[src/rtl/fgen_pkg.sv]
// Shared types for the function-generator sweep sequencer.
//   wave_t / gears_t : control codes forwarded to FuntionGenerator
//   dwell_t          : dwell length in clk_50MHz cycles
//   seg_t            : one segment table entry {wave, gears, dwell}
//   state_t          : sequencer FSM states
package fgen_pkg;

  localparam int WAVE_W  = 2;
  localparam int GEARS_W = 2;
  localparam int DWELL_W = 24;

  typedef logic [WAVE_W-1:0]  wave_t;
  typedef logic [GEARS_W-1:0] gears_t;
  typedef logic [DWELL_W-1:0] dwell_t;

  typedef struct packed {
    wave_t  wave;
    gears_t gears;
    dwell_t dwell;
  } seg_t;

  typedef enum logic [2:0] {
    ST_IDLE,
    ST_SETUP,
    ST_DWELL,
    ST_GAP,
    ST_FINISH
  } state_t;

  // A programmed dwell of 0 still runs the generator for one cycle.
  function automatic dwell_t dwell_eff(input dwell_t d);
    return (d == '0) ? dwell_t'(1) : d;
  endfunction

endpackage

[src/rtl/fgen_seg_table.sv]
// Segment table: NUM_SEG entries of {wave, gears, dwell}.
//   clk_50MHz, rst : clock, synchronous active-high clear of every entry
//   we, busy       : write strobe; writes are dropped while busy is high
//   waddr, wdata   : write index and entry value
//   raddr, rdata   : combinational read port
module fgen_seg_table
  import fgen_pkg::*;
#(
  parameter int NUM_SEG = 8,
  parameter int SEG_W   = 3
) (
  input  logic             clk_50MHz,
  input  logic             rst,
  input  logic             we,
  input  logic             busy,
  input  logic [SEG_W-1:0] waddr,
  input  seg_t             wdata,
  input  logic [SEG_W-1:0] raddr,
  output seg_t             rdata
);

  seg_t entry [NUM_SEG];

  always_ff @(posedge clk_50MHz) begin
    if (rst) begin
      for (int i = 0; i < NUM_SEG; i++) begin
        entry[i] <= '0;
      end
    end else if (we && !busy) begin
      entry[waddr] <= wdata;
    end
  end

  assign rdata = entry[raddr];

endmodule

[src/rtl/fgen_sweep_sequencer.sv]
// Sweep sequencer driving FuntionGenerator's wave_select/gears/rstn from a
// segment table. Segments 0..last_seg play in order with an output-off gap
// between them, optionally looping.
//   clk_50MHz, rst         : clock, synchronous active-high reset
//   cfg_we/addr/wave/
//   cfg_gears/cfg_dwell    : table write port (accepted only while idle)
//   last_seg, loop_en      : run shape, captured when a run starts
//   start, abort           : begin a run (sampled in IDLE) / stop at once
//   wave_select, gears,
//   gen_rstn               : generator controls (gen_rstn=1 -> running)
//   busy, done, cur_seg    : status; done pulses on normal completion
//
// state     | meaning
// ----------+-------------------------------------------------------------
// ST_IDLE   | waiting for start; generator held off, codes hold last run
// ST_SETUP  | codes of current segment loaded, generator still off
// ST_DWELL  | generator running, dwell counter counting down to 1
// ST_GAP    | generator off for GAP_CYCLES between segments
// ST_FINISH | one-cycle done pulse, then back to IDLE
module fgen_sweep_sequencer
  import fgen_pkg::*;
#(
  parameter int NUM_SEG    = 8,
  parameter int SEG_W      = 3,
  parameter int GAP_CYCLES = 4
) (
  input  logic               clk_50MHz,
  input  logic               rst,
  input  logic               cfg_we,
  input  logic [SEG_W-1:0]   cfg_addr,
  input  logic [WAVE_W-1:0]  cfg_wave,
  input  logic [GEARS_W-1:0] cfg_gears,
  input  logic [DWELL_W-1:0] cfg_dwell,
  input  logic [SEG_W-1:0]   last_seg,
  input  logic               loop_en,
  input  logic               start,
  input  logic               abort,
  output logic [WAVE_W-1:0]  wave_select,
  output logic [GEARS_W-1:0] gears,
  output logic               gen_rstn,
  output logic               busy,
  output logic               done,
  output logic [SEG_W-1:0]   cur_seg
);

  localparam int GAP_W = $clog2(GAP_CYCLES + 1);

  state_t             state_q, state_d;
  logic [SEG_W-1:0]   seg_q, seg_d;
  logic [SEG_W-1:0]   last_q, last_d;
  logic               loop_q, loop_d;
  dwell_t             cnt_q, cnt_d;
  logic [GAP_W-1:0]   gcnt_q, gcnt_d;
  wave_t              wave_d;
  gears_t             gears_d;
  logic [SEG_W-1:0]   cur_seg_d;
  logic               load;

  seg_t               wr_seg, rd_seg, ld_seg;
  logic [SEG_W-1:0]   raddr;

  assign wr_seg = '{wave: cfg_wave, gears: cfg_gears, dwell: cfg_dwell};
  assign raddr  = (state_q == ST_IDLE) ? '0 : seg_q;

  fgen_seg_table #(
    .NUM_SEG(NUM_SEG),
    .SEG_W  (SEG_W)
  ) u_table (
    .clk_50MHz(clk_50MHz),
    .rst      (rst),
    .we       (cfg_we),
    .busy     (busy),
    .waddr    (cfg_addr),
    .wdata    (wr_seg),
    .raddr    (raddr),
    .rdata    (rd_seg)
  );

  // A write to entry 0 on the start edge lands in the table on that same
  // edge, so the codes latched into SETUP are taken from the write data.
  always_comb begin
    ld_seg = rd_seg;
    if (state_q == ST_IDLE && cfg_we && cfg_addr == '0) begin
      ld_seg = wr_seg;
    end
  end

  always_comb begin
    state_d   = state_q;
    seg_d     = seg_q;
    last_d    = last_q;
    loop_d    = loop_q;
    cnt_d     = cnt_q;
    gcnt_d    = gcnt_q;
    wave_d    = wave_select;
    gears_d   = gears;
    cur_seg_d = cur_seg;
    load      = 1'b0;

    case (state_q)
      ST_IDLE: begin
        if (start) begin
          state_d = ST_SETUP;
          seg_d   = '0;
          last_d  = last_seg;
          loop_d  = loop_en;
          load    = 1'b1;
        end
      end
      ST_SETUP: begin
        state_d = ST_DWELL;
        cnt_d   = dwell_eff(rd_seg.dwell);
      end
      ST_DWELL: begin
        if (cnt_q == dwell_t'(1)) begin
          if (seg_q == last_q && !loop_q) begin
            state_d = ST_FINISH;
          end else begin
            state_d = ST_GAP;
            gcnt_d  = GAP_W'(GAP_CYCLES);
            seg_d   = (seg_q == last_q) ? '0 : seg_q + SEG_W'(1);
          end
        end else begin
          cnt_d = cnt_q - dwell_t'(1);
        end
      end
      ST_GAP: begin
        if (gcnt_q == GAP_W'(1)) begin
          state_d = ST_SETUP;
          load    = 1'b1;
        end else begin
          gcnt_d = gcnt_q - GAP_W'(1);
        end
      end
      ST_FINISH: begin
        state_d = ST_IDLE;
      end
      default: begin
        state_d = ST_IDLE;
      end
    endcase

    if (abort) begin
      state_d = ST_IDLE;
      load    = 1'b0;
    end

    if (load) begin
      wave_d    = ld_seg.wave;
      gears_d   = ld_seg.gears;
      cur_seg_d = seg_d;
    end
  end

  always_ff @(posedge clk_50MHz) begin
    if (rst) begin
      state_q     <= ST_IDLE;
      seg_q       <= '0;
      last_q      <= '0;
      loop_q      <= 1'b0;
      cnt_q       <= '0;
      gcnt_q      <= '0;
      wave_select <= '0;
      gears       <= '0;
      cur_seg     <= '0;
      gen_rstn    <= 1'b0;
      busy        <= 1'b0;
      done        <= 1'b0;
    end else begin
      state_q     <= state_d;
      seg_q       <= seg_d;
      last_q      <= last_d;
      loop_q      <= loop_d;
      cnt_q       <= cnt_d;
      gcnt_q      <= gcnt_d;
      wave_select <= wave_d;
      gears       <= gears_d;
      cur_seg     <= cur_seg_d;
      gen_rstn    <= (state_d == ST_DWELL);
      busy        <= (state_d != ST_IDLE);
      done        <= (state_d == ST_FINISH);
    end
  end

endmodule

[config.mk]
export PLATFORM = ihp-sg13g2
export DESIGN_NAME = fgen_sweep_sequencer
export DESIGN_NICKNAME = d
export VERILOG_FILES = /design/src/rtl/fgen_pkg.sv /design/src/rtl/fgen_seg_table.sv /design/src/rtl/fgen_sweep_sequencer.sv
export SDC_FILE = /design/constraint.sdc
export NUM_CORES = 1
export LEC_CHECK = 0
export BUFFER_PORTS_ARGS = -buffer_cell sg13g2_buf_2
export CORE_UTILIZATION = 67
export DETAILED_ROUTE_END_ITERATION = 10
export PLACE_DENSITY = 0.89
export SYNTH_ARGS = -nofsm -noshare
export SYNTH_HDL_FRONTEND = slang
export SYNTH_SLANG_ARGS = --single-unit
[constraint.sdc]
create_clock -name clk_50MHz -period 2.3 [get_ports clk_50MHz]
set_input_delay 0.115 -clock clk_50MHz [delete_from_list [all_inputs] [get_ports clk_50MHz]]
set_output_delay 0.115 -clock clk_50MHz [all_outputs]
set_load 0.02 [all_outputs]
==> impl_metrics.yaml, run 1 <==
grt:
  grt.total_usage_pct: 13.8
  grt_pass1_wl_um: 91700
  grt_overflow: 0
  first_global_vias: 13100
  antenna_found_initial: 0
  grt_max_degree: 9
sta:
  drv_fanout: 0
  fmax_ghz: 0.523
  period_share_pct: 83.1
  setup_tns_ps: 0
  final_hold_viol_count: 0
  maxSlewHeadroom_pct: 73.5
  holdWs_ps: 29.7
  drv_slew: 0
  period_needed_ps: 1910
  fin_skew_ps: 6.03
  grt_setup_unrepaired: "false"
  worst_pin_slew_ps: 664
  setup_violations: 0
detailed_routing:
  wl_per_cell_um: 28.0
  drc: 0
  drt-total-wl_um: 59100
  first_pass_iters: 5
  drtIter0Drc: 1396
  num_vias: 13500
  via_per_inst: 6.42
  ant_nets: 0
hold_path:
  min_to: "u_table.entry[7][16]$_SDFFCE_PN0P_"
  hold_depth: 3
  hp-class: "in -> reg"
  worstHoldStart: "cfg_dwell[16]"
critical_path:
  r2r_cells: 9
  r2r_setup_slack_ps: 390
  r2r-end: "cnt_q[0]$_SDFFE_PP0P_"
  worstSetupEndpointType: "flip-flop"
  worstSetupPathType: "reg -> reg"
  startpoint_type: "flip-flop"
  required_ps: 2470
  reg2reg_from: "seg_q[0]$_SDFF_PP0_"
  arrival_ps: 2090
  crit_path_max_fanout: 8
layout:
  final_cells: 2109
  drive_gt1_share_pct: 7.21
  area_growth_pct: 15.4
  nets: 2144
  antennaDiodeCount: 0
  fillers: 1600
power:
  power_mw: 11.5
  p_per_area_nw_per_um2: 363
  p_leak_nw: 757
  peakVddDrop_v: 0.0140
die:
  chipWidth_um: 237
  io_pins: 50
  tapCellCount: 0
  die_area_um2: 56200
  initial_core_util_pct: 67.8
  rows: 53
  core-area_um2: 40400
  die_h_um: 237
synth:
  ys.flop_type: "dfrbpq_1"
  avgSynthCellArea_um2: 16.0
  synth_warnings: 1
  synthTopCellsByArea: "dfrbpq_1, o21ai_1, nand2b_1"
  seq_area_frac_synth_pct: 48.3
  synthCells: 1707
  netlist_area_um2: 27400
  yosys.area.top_type_share_pct: 48.3
  yosysTopAreaCell: "dfrbpq_1"
  synth.distinct_cells: 43
  synth-seq-cells: 270
clock_network:
  ctsResizeCount: 0
  cts_tree: "built"
  clock_latency_ps: 310
  cts.sinks: 270
  cts_max_path_buffers: 3
  clk_pin_slew_ps: 30
  cts-buffers-inserted: 43
  cts_max_level: 3
  cts_root_buffer: "buf_8"
placed_design:
  place.gp.congestion: 0.504
  port-buffer-count: 49
  placed_cells: 2051
  dp_hpwl_um: 43700
flow_run:
  cap_viol_max_count: 0
outcome:
  status: "finished clean"
-- layout by cell type, fill, tap and decap left out, types with 35 or more instances in the layout --
master,netlist,routed
buf_2,57,65
dfrbpq_1,270,270
tiehi,1,270
buf_1,84,180
nand2_1,270,270
a21oi_1,53,53
buf_16,4,40
mux2_1,37,37
a22oi_1,35,35
o21ai_1,294,294
nand2b_1,231,231
nor2_1,62,62
-- routing by layer --
metal	global-route usage, %	vias to the layer above	routed length, um
Metal1	-	6545	-
Metal2	35.4	6142	29100
Metal3	20.5	854	24500
Metal4	0.906	8	5400
Metal5	0	-	57
-- flip-flops by register name, indices dropped and copies added (netlist names) --
signal and cells:
cur_seg 3, last_q 3, gcnt_q 3, loop_q 1, seg_q 3, wave_select 2
gears 2, busy 1, u_table.entry 224, done 1, cnt_q 24, state_q 2
gen_rstn 1
-- cell usage after synthesis (2+ instances only) --
master      n
or3_1       9
buf_8      17
nor2b_1    15
nor4_2      7
nand3b_1   11
inv_1      32
a21oi_1    53
or4_1       2
mux4_1     19
inv_2       2
nor2_2      4
nand2_2     5
mux2_1     37
a21o_1     21
nand2b_2    2
a221oi_1   29
nor2_1     62
and2_1     22
buf_1      84
buf_4      15
or2_1       9
and3_1      3
nor4_1      6
a22oi_1    35
dfrbpq_1  270
nor3_1     32
nor3_2      5
o21ai_1   294
nand2b_1  231
xnor2_1     3
nand4_1    11
nand2_1   270
buf_2      57
buf_16      4
nand3_1    21
-- area by class of cell --
class	count	area (um2)	share of cell area, %
multi-input combinational	1225	12000	38.1
inverter	34	189	0.597
clock inverter	1	7.26	0.0230
timing repair buffer	260	2160	6.85
clock buffer	49	2030	6.41
sequential	270	13200	41.9
tie	270	1960	6.20
-- through the flow --
step / utilization [%] / instance area (um2) / setup slack [ps]
after floorplan: - / 29300 / 858
after global placement: 72.9 / 29400 / 559
after detailed placement: 72.9 / 29400 / 470
after CTS: 78.2 / 31600 / 470
after global routing: 78.2 / 31600 / 300
final: 78.2 / 31600 / 389
-- logic make-up after synthesis --
kind of cell,Yosys count,share of synthesized area [%]
compound gates,433,15.5
mux,57,5.17
simple gates,731,23.1
other cells,1,0.0265
xor+xnor,4,0.212
buf+inv,211,7.73
flops,270,48.3
-- repair_timing --
action | in CTS | in global routing
hold endpoints to repair | 10 | 0
hold buffers | 8 | 0
setup buffers | 0 | 0
-- worst max-delay path, cell delays in order, from the launching register on --
cell and delay, ps:
dfrbpq_1 280, buf_1 220, buf_1 180, nor2b_1 80, a221oi_1 230, or3_1 150
a221oi_1 130, nor4_1 240, nand4_1 160, o21ai_1 110
-- power by group --
group / total [mW] / switching (mW) / internal (mW)
clock: 4.24 / 1.43 / 2.80
sequential: 6.56 / 0.0544 / 6.51
combinational: 0.686 / 0.428 / 0.258
total: 11.5 / 1.91 / 9.57
-- worst max-delay path by stage --
stage                        start                     to  depth (start not counted)
2_1_floorplan      done$_SDFF_PP0_  cnt_q[0]$_SDFFE_PP0P_                         10
4_1_cts        seg_q[1]$_SDFF_PP0_  cnt_q[0]$_SDFFE_PP0P_                         10
3_5_place_dp   seg_q[0]$_SDFF_PP0_  cnt_q[0]$_SDFFE_PP0P_                          9
3_3_place_gp   seg_q[1]$_SDFF_PP0_  cnt_q[0]$_SDFFE_PP0P_                          9
5_1_grt        seg_q[0]$_SDFF_PP0_  cnt_q[0]$_SDFFE_PP0P_                          9
6_report       seg_q[0]$_SDFF_PP0_  cnt_q[0]$_SDFFE_PP0P_                          9
No activity file was read; power rests on OpenSTA's default activity.
==> inputs of run 2 (changes only) <==
CORE_UTILIZATION = 56   (was 67)
PLACE_DENSITY = 0.8   (was 0.89)
clock period = 1.7 ns   (was 2.3 ns; I/O delays follow)
==> run 2 against run 1 <==
Effect of this change:
- maximum frequency increased by 17%
- critical path type unchanged
- clock power increased by 35%
- first-iteration DRC count is 19% lower
- clock-buffer cell count stayed put
==> impl_metrics.yaml, run 2 (synthesis results as in run 1) <==
outcome:
  status: "finished clean"
critical_path:
  critPathLaunch: "state_q[0]$_SDFF_PP0_"
  arrival_ps: 1810
  worstSetupPathType: "reg -> reg"
  r2r_setup_slack_ps: 60
  cp_top_family: "simple AND/OR/NAND/NOR gates"
  cp_cell_sequence: "or3_1 -> buf_8 -> buf_2 -> nand2_1 -> a221oi_1 -> a21o_1 -> nand4_1 -> or4_1 -> o21ai_1"
  cpMaxStageDelayCell: "dfrbpq_1"
  worstSetupEndpointType: "flip-flop"
  reg2reg_from: "state_q[0]$_SDFF_PP0_"
  worst-path-buf-inv: 2
  crit_path_max_fanout: 8
  required_ps: 1870
  startpoint_type: "flip-flop"
  cpPeakStageDelay_ps: 250
layout:
  reg_top3: "u_table.entry x224, cnt_q x24"
  final_cell_mix: "o21ai_1, nand2_1, tiehi"
  drive_gt1_share_pct: 8.97
  area_growth_pct: 19.0
  antennaDiodeCount: 0
  largest_reg_flops: 224
  largest_register: "u_table.entry"
  final_common_cell: "o21ai_1"
  nets: 2208
die:
  die_h_um: 256
  chipWidth_um: 256
  io_pins: 50
  initial_core_util_pct: 56.5
  rows: 58
  tapCellCount: 0
  core-area_um2: 48400
  die_area_um2: 65600
clock_network:
  cts_max_path_buffers: 3
  cts-buffers-inserted: 43
  clock_latency_ps: 310
  cts_root_buffer: "buf_8"
  clk_pin_slew_ps: 30
  cts_max_level: 3
  cts.sinks: 270
  cts_tree: "built"
power:
  peakVddDrop_v: 0.00898
  p_leak_nw: 1190
  combPwrFrac_pct: 6.3
  clockPowerShare_pct: 36.8
  p_per_area_nw_per_um2: 479
  p_int_mw: 13.0
  p_sw_mw: 2.60
  p_sw_share_pct: 16.6
  p_seq_share_pct: 56.9
detailed_routing:
  drt-total-wl_um: 58800
  num_vias: 13400
  ant_nets: 0
  drtIter0Drc: 1133
  first_pass_iters: 5
  wl_per_cell_um: 27.1
  via_per_inst: 6.18
  drc: 0
sta:
  fin_skew_ps: 7.26
  final_hold_viol_count: 0
  setup_ws_ps: 63.7
  worst_pin_slew_ps: 355
  setup_violations: 0
  grt_setup_unrepaired: "false"
  drv_fanout: 0
  setup_tns_ps: 0
  drv_slew: 0
  period_share_pct: 96.3
  maxSlewHeadroom_pct: 85.9
  period_needed_ps: 1640
  fmax_ghz: 0.611
grt:
  grt.total_usage_pct: 11.6
  grt_pass1_wl_um: 90300
  grtUsagemetal2_pct: 29.6
  grt_overflow: 0
  grt_use_metal3_pct: 17.8
  grt_busiest_layer: "Metal2"
  antenna_found_initial: 0
  grt_util_metal4_pct: 0.389
  first_global_vias: 13000
  grt_max_degree: 9
placed_design:
  place.gp.congestion: 0.502
  post-place-ws_ps: 16.7
  port-buffer-count: 49
  dp_hpwl_um: 44800
hold_path:
  hp-class: "in -> reg"
  worstHoldStart: "cfg_dwell[9]"
flow_run:
  cap_viol_max_count: 0
==> run 2: metal layers <==
metal / routed length (um) / part of all wire, % / vias up
Metal2: 30100 / 51 / 6161
Metal4: 3880 / 6.6 / 4
Metal1: - / - / 6670
Metal3: 24800 / 42 / 603
Metal5: 18 / 0.031 / -
==> run 2: final timing paths <==
| path | to | cells after the start |
|---|---|---|
| max reg2reg | cnt_q[0]$_SDFFE_PP0P_ | 9 |
| min | u_table.entry[6][9]$_SDFFCE_PN0P_ | 3 |
| max | cnt_q[0]$_SDFFE_PP0P_ | 9 |
| min reg2reg | gears[1]$_SDFFE_PP0P_ | 2 |
==> run 2: tightest hold or removal path, delay by kind of cell <==
family	cells	cell delay [ps]
buffers and inverters	1	120
AO/OA/AOI/OAI	1	40
AND/OR/NAND/NOR	1	50
==> run 2: repair_timing <==
| action | CTS | global route |
|---|---|---|
| setup endpoints to repair | 1 | 10 |
| pin swaps | 1 | 9 |
| hold buffers | 31 | 0 |
| endpoints found under the hold margin | 117 | 0 |
| setup buffers | 1 | 8 |
| gates resized for setup | 0 | 15 |
==> run 2: power by group through the flow <==
stage          Combinational (mW)  Sequential [mW]  Clock, mW
6_report                    0.988             8.88       5.73
5_1_grt                      1.08             8.88       6.00
4_1_cts                     0.953             8.87       5.75
3_5_place_dp                0.902             8.94          0
3_3_place_gp                0.880             8.94          0
2_1_floorplan               0.736             8.92          0
==> run 2: layout make-up <==
cell class	instances	area, um2
clock buffers	49	2030
fillers	2285	15800
repair buffers	324	3140
flip-flops and latches	270	13200
multi-input cells	1225	12000
clock inverters	1	7.26
tie cells	270	1960
inverters	34	189
==> run 2: per-stage QoR <==
step / cell area (um2) / std cells / hold WS [ps] / utilization (%) / power [mW]
after floorplan: 29300 / 1976 / 147 / - / 9.65
after global placement: 29900 / 2083 / 252 / 61.7 / 9.82
after detailed placement: 29900 / 2083 / 256 / 61.7 / 9.85
after CTS: 32400 / 2165 / 9.46 / 67.0 / 15.6
after global routing: 32600 / 2173 / 19.9 / 67.3 / 16.0
final: 32600 / 2173 / 26.9 / 67.3 / 15.6
